--- src/rtl/calc_pkg.sv ---
// Shared number format and seven-segment helpers for the calculator display path.
// Pure types, constants and combinational functions; no latency, no flow control.
package calc_pkg;

  localparam int NumDigits = 8;
  localparam int DigitIdxW = $clog2(NumDigits);

  typedef logic [3:0] bcd_t;

  // exponent counts fractional digits; significand[0] is the rightmost digit
  typedef struct packed {
    logic                 error;
    logic                 sign;
    logic [DigitIdxW-1:0] exponent;
    bcd_t [NumDigits-1:0] significand;
  } num_t;

  localparam logic [6:0] SegOff    = 7'b0000000;
  localparam logic [6:0] SegLetterE = 7'b1001111;

  // Segments a..g on bits 6..0, active-high; non-decimal codes stay dark.
  function automatic logic [6:0] bcd2segments(input bcd_t digit);
    logic [6:0] seg;
    case (digit)
      4'd0:    seg = 7'b1111110;
      4'd1:    seg = 7'b0110000;
      4'd2:    seg = 7'b1101101;
      4'd3:    seg = 7'b1111001;
      4'd4:    seg = 7'b0110011;
      4'd5:    seg = 7'b1011011;
      4'd6:    seg = 7'b1011111;
      4'd7:    seg = 7'b1110000;
      4'd8:    seg = 7'b1111111;
      4'd9:    seg = 7'b1111011;
      default: seg = SegOff;
    endcase
    return seg;
  endfunction

  // A digit is a leading zero when it sits left of the decimal point and
  // nothing at or above it is non-zero.
  function automatic logic digit_blanked(input num_t num, input logic [DigitIdxW-1:0] idx);
    logic upper_zero;
    upper_zero = 1'b1;
    for (int j = 0; j < NumDigits; j++) begin
      if ((j >= int'(idx)) && (num.significand[j] != 4'd0)) begin
        upper_zero = 1'b0;
      end
    end
    return (idx > num.exponent) && upper_zero;
  endfunction

endpackage

--- src/rtl/display_digit_decode.sv ---
// Maps one digit position of a number to its segment pattern and decimal point.
// Combinational, zero latency; no flow control.
module display_digit_decode
  import calc_pkg::*;
(
  input  logic [DigitIdxW-1:0] digit_idx,
  input  num_t                 num,
  output logic [6:0]           segments,
  output logic                 dp
);

  always_comb begin
    segments = SegOff;
    dp       = 1'b0;
    if (num.error) begin
      // error shows a lone E on the rightmost digit
      if (digit_idx == '0) begin
        segments = SegLetterE;
      end
    end else begin
      if (!digit_blanked(num, digit_idx)) begin
        segments = bcd2segments(num.significand[digit_idx]);
      end
      dp = (digit_idx == num.exponent) && (num.exponent != '0);
    end
  end

endmodule

--- src/rtl/display_scan.sv ---
// Multiplexed seven-segment scanner: frame-synchronous value load, guard gap per digit.
// Outputs registered, one cycle behind scan state; num_valid_i is always accepted (last value wins).
module display_scan
  import calc_pkg::*;
#(
  parameter int DwellCycles = 1000,
  parameter int GuardCycles = 16
) (
  input  logic                 clk_i,
  input  logic                 rst_i,
  input  num_t                 num_i,
  input  logic                 num_valid_i,
  input  logic                 blank_i,
  output logic [6:0]           segments_o,
  output logic                 dp_o,
  output logic [NumDigits-1:0] digit_sel_o,
  output logic                 sign_o,
  output logic                 error_o
);

  localparam int CntW = (DwellCycles > 1) ? $clog2(DwellCycles) : 1;
  localparam logic [CntW-1:0]      DwellLast = CntW'(DwellCycles - 1);
  localparam logic [CntW-1:0]      GuardLast = CntW'((GuardCycles > 0) ? GuardCycles - 1 : 0);
  localparam logic [DigitIdxW-1:0] IdxLast   = DigitIdxW'(NumDigits - 1);

  typedef enum logic {
    GUARD = 1'b0,
    DRIVE = 1'b1
  } state_t;

  state_t               state_q, state_d;
  logic [CntW-1:0]      dwell_cnt_q, dwell_cnt_d;
  logic [DigitIdxW-1:0] digit_idx_q, digit_idx_d;
  logic                 dwell_end;
  logic                 frame_end;

  num_t                 display_q;
  num_t                 pending_q;
  logic                 pending_vld_q;

  logic [6:0]           dec_segments;
  logic                 dec_dp;
  logic                 drive_on;

  always_comb begin
    state_d     = state_q;
    dwell_cnt_d = dwell_cnt_q + 1'b1;
    digit_idx_d = digit_idx_q;
    dwell_end   = 1'b0;
    case (state_q)
      GUARD: begin
        // with no guard time the post-reset GUARD cycle is a pass-through
        if (GuardCycles == 0) begin
          state_d     = DRIVE;
          dwell_cnt_d = dwell_cnt_q;
        end else if (dwell_cnt_q == GuardLast) begin
          state_d = DRIVE;
        end
      end
      DRIVE: begin
        if (dwell_cnt_q == DwellLast) begin
          dwell_end   = 1'b1;
          dwell_cnt_d = '0;
          digit_idx_d = (digit_idx_q == IdxLast) ? '0 : digit_idx_q + 1'b1;
          state_d     = (GuardCycles == 0) ? DRIVE : GUARD;
        end
      end
      default: begin
        state_d = GUARD;
      end
    endcase
  end

  assign frame_end = dwell_end && (digit_idx_q == IdxLast);

  display_digit_decode u_decode (
    .digit_idx (digit_idx_q),
    .num       (display_q),
    .segments  (dec_segments),
    .dp        (dec_dp)
  );

  assign drive_on = (state_q == DRIVE) && !blank_i;

  always_ff @(posedge clk_i) begin
    if (rst_i) begin
      state_q       <= GUARD;
      dwell_cnt_q   <= '0;
      digit_idx_q   <= '0;
      display_q     <= '0;
      pending_q     <= '0;
      pending_vld_q <= 1'b0;
      segments_o    <= '0;
      dp_o          <= 1'b0;
      digit_sel_o   <= '0;
      sign_o        <= 1'b0;
      error_o       <= 1'b0;
    end else begin
      state_q     <= state_d;
      dwell_cnt_q <= dwell_cnt_d;
      digit_idx_q <= digit_idx_d;

      if (num_valid_i) begin
        pending_q <= num_i;
      end
      // a strobe on the boundary cycle bypasses the pending register
      if (frame_end) begin
        if (num_valid_i) begin
          display_q <= num_i;
        end else if (pending_vld_q) begin
          display_q <= pending_q;
        end
        pending_vld_q <= 1'b0;
      end else if (num_valid_i) begin
        pending_vld_q <= 1'b1;
      end

      digit_sel_o <= drive_on ? ({{(NumDigits-1){1'b0}}, 1'b1} << digit_idx_q) : '0;
      segments_o  <= drive_on ? dec_segments : SegOff;
      dp_o        <= drive_on && dec_dp;
      sign_o      <= display_q.sign && !display_q.error && !blank_i;
      error_o     <= display_q.error && !blank_i;
    end
  end

endmodule
--- config.mk ---
export PLATFORM = ihp-sg13g2
export DESIGN_NAME = display_scan
export DESIGN_NICKNAME = d
export VERILOG_FILES = /design/src/rtl/calc_pkg.sv /design/src/rtl/display_digit_decode.sv /design/src/rtl/display_scan.sv
export SDC_FILE = /design/constraint.sdc
export NUM_CORES = 1
export LEC_CHECK = 0
export BUFFER_PORTS_ARGS = -buffer_cell sg13g2_buf_2
export CAP_MARGIN = 10
export CELL_PAD_IN_SITES_DETAIL_PLACEMENT = 1
export CELL_PAD_IN_SITES_GLOBAL_PLACEMENT = 1
export CORE_MARGIN = 20
export CORE_UTILIZATION = 45
export DETAILED_ROUTE_END_ITERATION = 10
export GPL_TIMING_DRIVEN = 1
export MAX_ROUTING_LAYER = Metal4
export PLACE_DENSITY_LB_ADDON = 0.1
export SETUP_SLACK_MARGIN = 0.4
export SLEW_MARGIN = 40
export SYNTH_ARGS = -nofsm -noshare
export SYNTH_HDL_FRONTEND = slang
export SYNTH_SLANG_ARGS = --single-unit
--- constraint.sdc ---
create_clock -name clk_i -period 1.6 [get_ports clk_i]
set_input_delay 0.24 -clock clk_i [delete_from_list [all_inputs] [get_ports clk_i]]
set_output_delay 0.24 -clock clk_i [all_outputs]
set_load 0.05 [all_outputs]
## Word level (Yosys, flattened, before mapping)

Memory sizes are Yosys's and may differ from the RTL's.
Index checks and enable logic that the tools add are counted.

| word-level totals | value |
|---|---|
| flip-flop bits (word level) | 107 |
| bits in read-only memories | 112 |
| memories kept | 1 |

| cells by class | value |
|---|---|
| add/subtract/negate cells | 2 |
| $lt $le $gt $ge | 9 |
| equal/unequal tests | 4 |
| shift operators | 1 |
| mux-type cells | 25 |
| bitwise logic cells | 2 |
| reductions and logical operators | 32 |

Memories:

| memory | words | width | rd ports | clocked after memory_dff | write ports | RTL line | text |
|---|---|---|---|---|---|---|---|
| (no name shown) | 16 | 7 | 1 | 0 | 0 | calc_pkg.sv:24 | `case (digit)` |

Operator list:

| cell | number |
|---|---|
| two-way mux 37 bit | 2 |
| nonzero test 4 bit | 8 |
| two-way mux 7 bit | 3 |
| two-way mux 10 bit | 2 |
| logical AND 1 bit | 15 |
| two-way mux 1 bit | 14 |
| binary-select mux 4 bit (select 3 bit) | 1 |
| adder 10 x 1 -> 10 bit (second input constant) | 1 |
| equality test 10 bit (second input constant) | 1 |
| equality test 10 x 4 -> 1 bit (second input constant) | 1 |
| >= comparator 3 bit (first input constant) | 3 |
| << shifter 1 x 3 -> 8 bit (first input constant) | 1 |
| >= comparator 1 x 3 -> 1 bit (first input constant) | 2 |
| >= comparator 2 x 3 -> 1 bit (first input constant) | 2 |
| < comparator 3 x 4 -> 1 bit (second input constant) | 1 |
| two-way mux 4 bit | 1 |
| AND reduction 2 bit | 2 |
| OR reduction 2 bit | 2 |
| adder 3 x 1 -> 3 bit (second input constant) | 1 |
| equality test 3 bit | 1 |
| equality test 3 bit (second input constant) | 1 |
| greater-than comparator 3 bit | 1 |
| logical NOT 3 bit | 1 |
| two-way mux 3 bit | 1 |
| other kinds (5) | 7 |

## Depth between registers and ports, before layout

Gate-level depths: netlist of the first run.

| depth | value |
|---|---|
| depth after elaboration | 14 |
| depth in mapped cells | 10 |
| mapped depth without buffers | 7 |

## Cells and area by module

A second synthesis of the first run with hierarchy kept.

| second synthesis, totals | value |
|---|---|
| cells, all modules | 482 |
| area, all modules | 9351.3 µm² |

Modules (own cells, without submodules):

| module | instances | cells an instance | area an instance (µm²) |
|---|---|---|---|
| display_scan | 1 | 400 | 8231.9 |
| display_digit_decode | 1 | 82 | 1119.4 |

## Least setup slack after synthesis of the first run

Ideal clock, no wire load.

| path | value |
|---|---|
| path type | register to register |
| start | register dwell_cnt_q[5] |
| end | register display_q[11] (netlist name) |
| setup time | 0.128 ns |
| arrival | 1.084 ns |
| required time | 1.472 ns |
| slack | 0.388 ns |
| stages on the path, launching flop included | 10 |
| path buffers | 3 |
| period minus slack after synthesis | 1.212 ns |
| cell sequence | dfrbpq_1 buf_8 nand4_1 nor3_2 nor2b_2 nor2b_2 buf_8 buf_16 nand2_2 a21oi_2 |

| between the ends | value |
|---|---|
| word-level cells in the longest chain between the ends | 5 |

Ends and longest elaborated chain:

| element | RTL line | text |
|---|---|---|
| start, declared | display_scan.sv:32 | `logic [CntW-1:0] dwell_cnt_q, dwell_cnt_d;` |
| start signal, assigned | display_scan.sv:100 | `dwell_cnt_q <= dwell_cnt_d;` |
| equality test 10 bit | display_scan.sv:61 | `if (dwell_cnt_q == DwellLast) begin` |
| two-way mux 1 bit | display_scan.sv:61 |  |
| two-way mux 1 bit | display_scan.sv:50 | `case (state_q)` |
| logical AND 1 bit | display_scan.sv:74 | `assign frame_end = dwell_end && (digit_idx_q == IdxLast);` |
| AND reduction 2 bit (no line) | -- |  |
| end signal, assigned | display_scan.sv:109 | `display_q <= num_i;` |
| end signal, assigned | display_scan.sv:111 | `display_q <= pending_q;` |
| end, declared | display_scan.sv:37 | `num_t display_q;` |

Every way passes these cells.
A chain may end at the register's enable or synchronous reset.

## Worst setup path after layout of the first run

| path | value |
|---|---|
| start | register digit_idx_q[1] |
| end | register display_q[16] (netlist name) |

| between the ends | value |
|---|---|
| word-level cells in the longest chain between the ends | 3 |

Ends and longest elaborated chain:

| element | RTL line | text |
|---|---|---|
| start, declared | display_scan.sv:33 | `logic [DigitIdxW-1:0] digit_idx_q, digit_idx_d;` |
| start signal, assigned | display_scan.sv:101 | `digit_idx_q <= digit_idx_d;` |
| equality test 3 bit | display_scan.sv:74 |  |
| logical AND 1 bit | display_scan.sv:74 |  |
| AND reduction 2 bit (no line) | -- |  |

Every way passes these cells.

==> results.toml, run 1 <==
[clock_network]
clockBufferDepth = 2
path_clk_slew_ns = 0.03
h-tree-depth = 4
clk-insertion-delay-late_ns = 0.31
cts_made_buffers = 17
cts_tree = "built"
cts_root_buf = "buf_8"
numClockSinks = 107

[sta]
whs_ns = 0.0678
layout_min_cycle_time_ns = 1.31
worstMarginPinSlew_ns = 0.242
fin_crit_sh = 0.822
fmax_mhz = 761
setup_viol = 0
drv_fanout = 1
relSlewSlack = 0.903
hold_violations = 0
slew_viol_final = 0
rsz0062_at_grt = "yes"
fin_tns_setup_ns = 0
fin_skew_ns = 0.0199

[critical_path]
crit_arrival_ns = 1.48
startpoint_type = "register"
crit_type = "register to register"
rr_startpoint = "digit_idx_q[1]$_SDFFE_PP0P_"
r2r-end = "display_q[16]$_SDFFE_PP0P_"
worstPathMaxFanout = 8
crit_path_top_delay_cell = "dfrbpq_2"
startpoint = "digit_idx_q[1]$_SDFFE_PP0P_"
worst_ep_required_time_ns = 1.77
cp-end-kind = "register"
reg2reg_slack_ns = 0.29
cpPeakStageDelay_ns = 0.22
crit_end = "display_q[16]$_SDFFE_PP0P_"
r2r_cells = 10
path_cells = "buf_8, buf_16, buf_1, nand3_1, nor2b_2, nor2b_2, buf_8, buf_16, nand2b_1, a21oi_2"

[grt]
gr-usage-all-layers = 0.101
grt_pass1_wl_mm = 29.8
grt_pass1_vias = 4548
antenna_found_initial = 0
grt_start_max_net_pins = 17
grt-ovfl-total = 0

[die]
coreArea_um2 = 21200
die_w_um = 188
initial_utilization = 0.465
die_area_um2 = 35400
core.rowCount = 38
die_h_um = 188
taps = 0
pin_count = 59

[detailed_routing]
wl_per_cell_um = 24.7
wl_mm = 19.1
dr_total_vias = 4096
first_pass_iters = 4
drtIter0Drc = 175
metal3WireLength_mm = 7.94
vias_per_cell = 5.29
wl_metal4_um = 322
drcViolationCount = 0
ant_nets = 0
wl_metal2_mm = 10.9

[placement]
placedInstanceArea_um2 = 11000
dpl.hpwl_mm = 14.4
gp_congestion = 0.650
io_buffers = 58

[power_and_ir_drop]
total_power_mw = 6.21
ir_drop_uv = 7280
p_per_area_nw_per_um2 = 485
p_leak_nw = 538

[cells_and_area]
drive_gt1_frac = 0.323
antenna_cells = 0
final_area_um2 = 12800
areaGrowthSynthToFinish_pct = 29.9
nNetsFinal = 812

[worst_hold_path]
hp-class = "input port to register"

[synth]
ys_types = 37
ys_seq_area_frac = 0.531
synthesis.area_um2 = 9870
synth-seq-cells = 107
syn_area_per_cell_um2 = 18.8
synthCells = 525
yosys_warnings = 1

[run_status]
outcome = "finished, violations left"
violations = "max-fanout violations"

[job]
drv_cap = 0
## what timing repair did
item,in CTS,in global routing
setup buffers,23,23
hold buffers,0,0
setup endpoints to repair,48,49
pin swaps,30,34
gates resized for setup,56,48
## sequential cells by signal (all words and copies together) (netlist names)
name,count
sign_o,1
dwell_cnt_q,10
pending_vld_q,1
digit_sel_o,8
pending_q,37
display_q,37
segments_o,7
state_q,1
digit_idx_q,3
error_o,1
dp_o,1
## area by class of cell
type / count / area (um2)
Clock buffer: 17 / 749
Clock inverter: 5 / 27.2
Fill cell: 1348 / 8410
Inverter: 9 / 74.4
Multi-Input combinational cell: 371 / 4170
Sequential cell: 107 / 5260
Tie cell: 107 / 777
Timing Repair Buffer: 158 / 1760
## stage by stage
step | utilization | std cells | setup WS (ns)
final | 0.604 | 774 | 0.285
after global routing | 0.604 | 774 | 0.177
after CTS | 0.580 | 751 | 0.257
after detailed placement | 0.520 | 706 | 0.125
after global placement | 0.520 | 706 | 0.164
after floorplan | - | 631 | 0.388
## synth_stat cells (all sizes together)
master / n / area share
dfrbpq: 107 / 0.53
a21oi: 69 / 0.080
nand2: 66 / 0.055
nor2: 56 / 0.041
nor2b: 41 / 0.038
buf: 37 / 0.061
mux2: 27 / 0.053
nand2b: 27 / 0.033
nor3: 18 / 0.019
o21ai: 17 / 0.016
inv: 9 / 0.0051
xnor2: 9 / 0.013
nand3: 7 / 0.0064
nor4: 7 / 0.0077
xor2: 6 / 0.0088
nand4: 4 / 0.0044
or4: 4 / 0.0059
or2: 3 / 0.0029
a21o: 2 / 0.0026
a22oi: 2 / 0.0022
mux4: 2 / 0.0077
or3: 2 / 0.0026
a221oi: 1 / 0.0015
and2: 1 / 0.00092
tiehi: 1 / 0.00074
## cell families (layout without fill, tap and decap cells)
group	count (synthesis)	in the layout	synth area share
AND/OR/NAND/NOR	236	236	0.217
flip-flops	107	107	0.531
AO/OA/AOI/OAI	91	91	0.102
buffers and inverters	46	189	0.0666
multiplexers	29	29	0.0603
XOR/XNOR	15	15	0.0221
other	1	107	0.000735
## layout by cell type (no fill, tap or decap), types with 2 or more instances in the layout
master,Yosys,layout
inv_1,8,8
or4_1,4,4
nand2_1,49,25
inv_2,1,4
nand4_1,4,4
nand3_1,7,7
or2_2,1,2
nor2_2,0,2
nor3_2,4,9
mux4_1,2,2
nor3_1,14,9
mux2_2,16,16
a22oi_1,2,2
nor2b_1,39,38
tiehi,1,107
buf_1,12,71
buf_2,5,66
nand2b_2,14,15
xnor2_1,9,9
or3_1,2,2
a21o_1,2,2
dfrbpq_2,0,12
mux2_1,11,11
a21oi_2,30,38
o21ai_1,17,17
nor4_2,0,2
nand2b_1,13,12
nand2_2,17,41
a21oi_1,39,31
nor2b_2,2,3
xor2_1,6,6
buf_8,10,15
buf_16,3,23
nor2_1,56,54
dfrbpq_1,107,95
nor4_1,7,5
## worst max-delay path: cells and delay by family, from the launching register on
kind            cells  cell delay [ns]
flops               1             0.22
simple gates        4             0.43
compound gates      1             0.06
buf+inv             5             0.46
## routing by layer
metal,vias to the layer above,global-route usage,part of all wire
Metal1,2234,-,-
Metal2,1815,0.189,0.57
Metal3,47,0.111,0.42
Metal4,0,0,0.017
Metal5,-,-,0
## worst min-delay path by stage
stage,startpoint,endpoint,slack (ns),cells past startpoint
floorplan,display_q[35]$_SDFFE_PP0P_,sign_o$_SDFF_PP0_,0.25,2
global placement,display_q[35]$_SDFFE_PP0P_,sign_o$_SDFF_PP0_,0.27,2
detailed placement,display_q[35]$_SDFFE_PP0P_,sign_o$_SDFF_PP0_,0.27,2
CTS,blank_i,sign_o$_SDFF_PP0_,0.04,2
global route,blank_i,sign_o$_SDFF_PP0_,0.05,2
finish,blank_i,sign_o$_SDFF_PP0_,0.07,2
## power by group
group | internal [mW] | switching [mW]
sequential | 3.69 | 0.0112
combinational | 0.115 | 0.120
clock | 1.51 | 0.774
total | 5.31 | 0.905
(Power assumes the default switching activity.)
==> inputs of run 2 (changes only) <==
Settings changed: ABC_AREA set to 1.
Clock period 1.6 ns to 1.3 ns, I/O delays scaled along.
==> run 2 against run 1 <==
The flow still finishes with violations (max-fanout violations). Clock skew is 0.014 ns lower. Register-to-register slack lost 0.26 ns. Setup slack worse by 0.26 ns. Core utilization up 1.5 points. First-iteration DRC count rose by 25%. Sequential share of layout area is 1.5 points lower. Total power increased by 26%. Global-route usage rose by 0.92 points. Clock power up 28%. Maximum frequency grew 2.8%. Critical path depth up 1. Sequential power is 23% higher. Critical endpoint is now segments_o[1]$_SDFF_PP0_.
==> results.toml, run 2 <==
[detailed_routing]
wl_metal2_mm = 11.5
first_pass_iters = 4
vias_per_cell = 5.01
dr_total_vias = 4825
wl_mm = 20.7
drcViolationCount = 0
metal3WireLength_mm = 8.76
wl_per_cell_um = 21.5
wl_metal4_um = 451
ant_nets = 0
drtIter0Drc = 218

[sta]
finalWorstSetupSlack_ns = 0.0213
layout_min_cycle_time_ns = 1.28
fin_skew_ns = 0.00595
fmax_mhz = 782
fin_crit_sh = 0.984
slew_viol_final = 0
rsz0062_at_grt = "yes"
setup_viol = 0
drv_fanout = 1
worstMarginPinSlew_ns = 0.233
hold_violations = 0
relSlewSlack = 0.907

[power_and_ir_drop]
p_sw_mw = 1.19
p_leak_nw = 484
p_per_area_nw_per_um2 = 588
ir_drop_uv = 7020
pwr-share-seq = 0.584
switching_share = 0.152
p_comb_frac = 0.042
p_int_mw = 6.62
power.share.clock = 0.374

[clock_network]
cts_root_buf = "buf_8"
h-tree-depth = 4
clockBufferDepth = 2
cts_made_buffers = 17
cts_tree = "built"
clk-insertion-delay-late_ns = 0.30
path_clk_slew_ns = 0.03
numClockSinks = 107

[grt]
grt_pass1_wl_mm = 33.3
gr-usage-all-layers = 0.110
grt-ovfl-total = 0
grt_pass1_vias = 5295
antenna_found_initial = 0
grt_start_max_net_pins = 17

[placement]
dpl.hpwl_mm = 15.3
io_buffers = 58
dp_cells = 875
gp_congestion = 0.643
pre_cts_slack_ns = 0.000162

[job]
drv_cap = 0

[run_status]
violations = "max-fanout violations"
outcome = "finished, violations left"

[die]
die_area_um2 = 36000
die_h_um = 190
die_w_um = 190
core.rowCount = 38
coreArea_um2 = 21400
taps = 0
initial_utilization = 0.470
pin_count = 59

[synth]
synthTopCellsByArea = "dfrbpq_1, nor2_1, inv_1"
ys_types = 31
yosys.area.top_type = "dfrbpq_1"
synth_most_common_cell = "nor2_1"
yosys_warnings = 1
synthesis.area_um2 = 10100
synth_ff_type = "dfrbpq_1"
synth-seq-cells = 107
synth_common_cells = "nor2_1, inv_1, dfrbpq_1, nand2_1, o21ai_1"
synth.top_cell.area_share = 0.520
syn_area_per_cell_um2 = 14.6
ys_seq_area_frac = 0.520
synthCells = 690

[critical_path]
cp-end-kind = "register"
crit_arrival_ns = 1.46
path_buf_inv = 2
cpPeakStageDelay_ns = 0.22
worst_ep_required_time_ns = 1.49
worstPathMaxFanout = 6
crit_type = "register to register"
cpLargestDelayFamily = "simple AND/OR/NAND/NOR gates"
crit_path_top_delay_cell = "dfrbpq_2"
startpoint_type = "register"
crit_path_frequent_cell = "nand2_2"
path_cells = "buf_2, nor2_2, buf_8, nand2_2, nor2b_2, nand2_2, nand2_2, o21ai_1, nand2b_1, nand2_1, nand2_1"

[cells_and_area]
nNetsFinal = 991
areaGrowthSynthToFinish_pct = 31.8
final_common_cell = "nor2_1"
reg_top3 = "display_q x37, pending_q x37, dwell_cnt_q x10"
post-route-util = 0.619
final_cell_mix = "nor2_1, tiehi, inv_1"
finalNonFillerCells = 963
antenna_cells = 0
fillers = 1495
drive_gt1_frac = 0.223

[worst_hold_path]
hp-class = "input port to register"
==> run 2: layout make-up <==
cell class,instances,area [um2],share of cell area
inverter,117,700,0.0528
multi-input combinational,434,3990,0.301
clock buffer,27,822,0.0619
timing repair buffer,166,1700,0.128
clock inverter,5,27.2,0.00205
tie,107,777,0.0585
sequential,107,5260,0.396
==> run 2: timing repair <==
| item | in CTS | in global routing |
|---|---|---|
| gates resized for setup | 66 | 47 |
| setup buffers | 44 | 12 |
| pin swaps | 21 | 33 |
| cloned | 0 | 0 |
| hold buffers | 0 | 0 |
| endpoints found under the setup margin | 56 | 65 |
==> run 2: kinds of logic (layout without fill, tap and decap cells) <==
group	Yosys count	in the layout	synth area share
XOR/XNOR	1	1	0.00144
buffers and inverters	148	315	0.107
AND/OR/NAND/NOR	338	338	0.271
AO/OA/AOI/OAI	95	95	0.0996
flip-flops	107	107	0.520
other	1	107	0.000720
==> run 2: power groups by stage <==
stage	registers (mW)	logic [mW]	clock network [mW]
after global placement	4.60	0.304	0
after floorplan	4.60	0.201	0
after detailed placement	4.60	0.313	0
after CTS	4.56	0.320	2.98
after global routing	4.56	0.376	3.10
final	4.56	0.326	2.92
==> run 2: routing by layer <==
layer   up-vias  part of all wire  track usage
Metal5        -                 0            -
Metal4        0             0.022     0.000620
Metal3       64              0.42        0.123
Metal1     2640                 -            -
Metal2     2121              0.56        0.204
==> run 2: worst paths after layout <==
kind	startpoint	end	slack, ns	depth (start not counted)
worst max-delay path	digit_idx_q[1]$_SDFFE_PP0P_	segments_o[1]$_SDFF_PP0_	0.02	11
worst min-delay path	blank_i	sign_o$_SDFF_PP0_	0.07	2
worst max register to register	digit_idx_q[1]$_SDFFE_PP0P_	segments_o[1]$_SDFF_PP0_	0.02	11
worst min register to register	display_q[35]$_SDFFE_PP0P_	sign_o$_SDFF_PP0_	0.28	2
==> run 2: worst reg2reg max path, stage by stage, from the launching register on <==
cell      delay [ns]
dfrbpq_2        0.22
buf_2           0.09
nor2_2          0.09
buf_8           0.12
nand2_2         0.06
nor2b_2         0.09
nand2_2         0.04
nand2_2         0.10
o21ai_1         0.18
nand2b_1        0.09
nand2_1         0.05
nand2_1         0.04
==> run 2: metrics by stage <==
| stage | hold WS (ns) | total power [mW] | TNS, ns | cell area (um2) |
|---|---|---|---|---|
| after global placement | 0.268 | 4.90 | 0 | 11500 |
| after detailed placement | 0.272 | 4.91 | 0 | 11500 |
| after global routing | 0.0619 | 8.04 | -0.575 | 13300 |
| after floorplan | 0.254 | 4.80 | 0 | 10900 |
| after CTS | 0.0504 | 7.86 | 0 | 12900 |
| final | 0.0693 | 7.81 | 0 | 13300 |
==> inputs of run 3 (changes only) <==
Settings changed: CORE_UTILIZATION 45 to 46, RECOVER_POWER set to 25.
==> run 3 against run 2 <==
The run ends with max-fanout violations, negative setup slack unresolved. Critical endpoint is now dwell_cnt_q[9]$_SDFF_PP0_. Routed wire length increased by 11%. Sequential power hardly changed. Critical path type unchanged. Flip-flop and latch count unchanged. Global-route usage up 0.50 points. Final area rose by 1.4%. Via count is 3.8% higher. Total power is 0.51% higher. Die area shrank 1.7%. First-iteration DRC count increased by 4.1%. Register-to-register slack got worse by 0.08 ns. Combinational power is 1% higher. Core utilization up 1.7 points.
==> results.toml, run 3 (same netlist as run 2, synthesis figures left out) <==
[run_status]
outcome = "finished, violations left"
violations = "max-fanout violations, negative setup slack"

[power_and_ir_drop]
total_power_mw = 7.85
ir_drop_uv = 9530
p_per_area_nw_per_um2 = 583
p_leak_nw = 465

[critical_path]
worstPathMaxFanout = 3
rr_startpoint = "dwell_cnt_q[0]$_SDFF_PP0_"
worst_ep_required_time_ns = 1.47
reg2reg_slack_ns = -0.06
crit_type = "register to register"
startpoint_type = "register"
r2r_cells = 13
crit_arrival_ns = 1.54
r2r-end = "dwell_cnt_q[9]$_SDFF_PP0_"
cp-end-kind = "register"
startpoint = "dwell_cnt_q[0]$_SDFF_PP0_"

[clock_network]
h-tree-depth = 4
cts_tree = "built"
path_clk_slew_ns = 0.03
numClockSinks = 107
cts_root_buf = "buf_8"
clockBufferDepth = 2
holdBufCountCts = 0
cts_made_buffers = 17
clk-insertion-delay-late_ns = 0.31

[cells_and_area]
final_common_cell = "nor2_1"
final_cell_mix = "nor2_1, tiehi, inv_1"
nNetsFinal = 988
regArea_um2 = 5260
reg_top3 = "display_q x37, pending_q x37, dwell_cnt_q x10"
drive_gt1_frac = 0.207
antenna_cells = 0
multi_input_area_um2 = 3930
final_area_um2 = 13500
areaGrowthSynthToFinish_pct = 33.6
fillers = 1428

[detailed_routing]
wl_per_cell_um = 24.0
drtIter0Drc = 227
ant_nets = 0
drcViolationCount = 0
dr_total_vias = 5009
vias_per_cell = 5.22
first_pass_iters = 4
wl_mm = 23.0

[sta]
relSlewSlack = 0.914
hold_violations = 0
finalWorstSetupSlack_ns = -0.0634
fmax_mhz = 733
layout_min_cycle_time_ns = 1.36
fin_skew_ns = 0.00899
setup_viol = 6
slew_viol_final = 0
worstMarginPinSlew_ns = 0.215
fin_crit_sh = 1.05
drv_fanout = 1
fin_tns_setup_ns = -0.133
whs_ns = 0.0663
rsz0062_at_grt = "yes"

[grt]
grt-ovfl-total = 0
grt_pass1_wl_mm = 34.2
antenna_found_initial = 0
gr-usage-all-layers = 0.115
grt_pass1_vias = 5168
grt_start_max_net_pins = 17

[die]
initial_utilization = 0.476
core.rowCount = 38
die_w_um = 188
coreArea_um2 = 21200
pin_count = 59
taps = 0
die_area_um2 = 35300
die_h_um = 188

[job]
drv_cap = 0

[placement]
io_buffers = 58
placedInstanceArea_um2 = 11500
gp_congestion = 0.663
dpl.hpwl_mm = 16.0

[worst_hold_path]
whs_path_depth = 2
hold_end = "error_o$_SDFF_PP0_"
hp-start = "blank_i"
hp-class = "input port to register"
run 3: cell count changes in the layout (fill, tap and decap cells not counted), sizes merged:
cell / before / now
buf: 193 / 190
run 3: final cells by class:
class / count / share of cell area
clock inverter: 5 / 0.00202
clock buffer: 27 / 0.0611
sequential: 107 / 0.390
tie: 107 / 0.0577
timing repair buffer: 163 / 0.146
multi-input combinational: 434 / 0.292
inverter: 117 / 0.0508
run 3: worst max-delay path, cell delays in order, from the launching register on:
cell and delay [ns]:
dfrbpq_2 0.20, nand2_2 0.05, inv_2 0.04, nand2_2 0.06, buf_1 0.08, buf_2 0.08, nor2b_2 0.08, nand2_2 0.07
nor2_2 0.10, nand2_2 0.08, nor2_2 0.10, nand2_2 0.08, xnor2_1 0.12, nor2_1 0.09
run 3: per-layer routing:
metal / global-route usage / wire, um
Metal2: 0.225 / 13400
Metal4: 0.00113 / 590
Metal3: 0.118 / 9030
Metal5: - / 0
run 3: through the flow:
step | std cells | setup slack (ns) | util
2_1_floorplan | 796 | 0.185 | -
3_3_place_gp | 883 | 0.0660 | 0.544
3_5_place_dp | 883 | 0.00537 | 0.544
4_1_cts | 939 | 0.0542 | 0.605
5_1_grt | 960 | -0.153 | 0.636
6_report | 960 | -0.0634 | 0.636
run 3: worst max-delay path by stage:
stage / cells after the start / endpoint / slack, ns
after floorplan: 10 / display_q[10]$_SDFFE_PP0P_ / 0.18
after global placement: 11 / segments_o[3]$_SDFF_PP0_ / 0.07
after detailed placement: 11 / segments_o[3]$_SDFF_PP0_ / 0.005
after CTS: 11 / display_q[34]$_SDFFE_PP0P_ / 0.05
after global routing: 13 / dwell_cnt_q[9]$_SDFF_PP0_ / -0.15
final: 13 / dwell_cnt_q[9]$_SDFF_PP0_ / -0.06
run 3: where the power goes:
part,switching [mW],total (mW),internal (mW)
clock network,1.01,2.95,1.94
logic,0.206,0.330,0.125
registers,0.0151,4.56,4.55
run 3: timing repair:
item	in CTS	in global routing
setup buffers	24	21
gates cloned	0	0
resized for setup	44	68
endpoints found under the setup margin	56	71
pin swaps	25	40
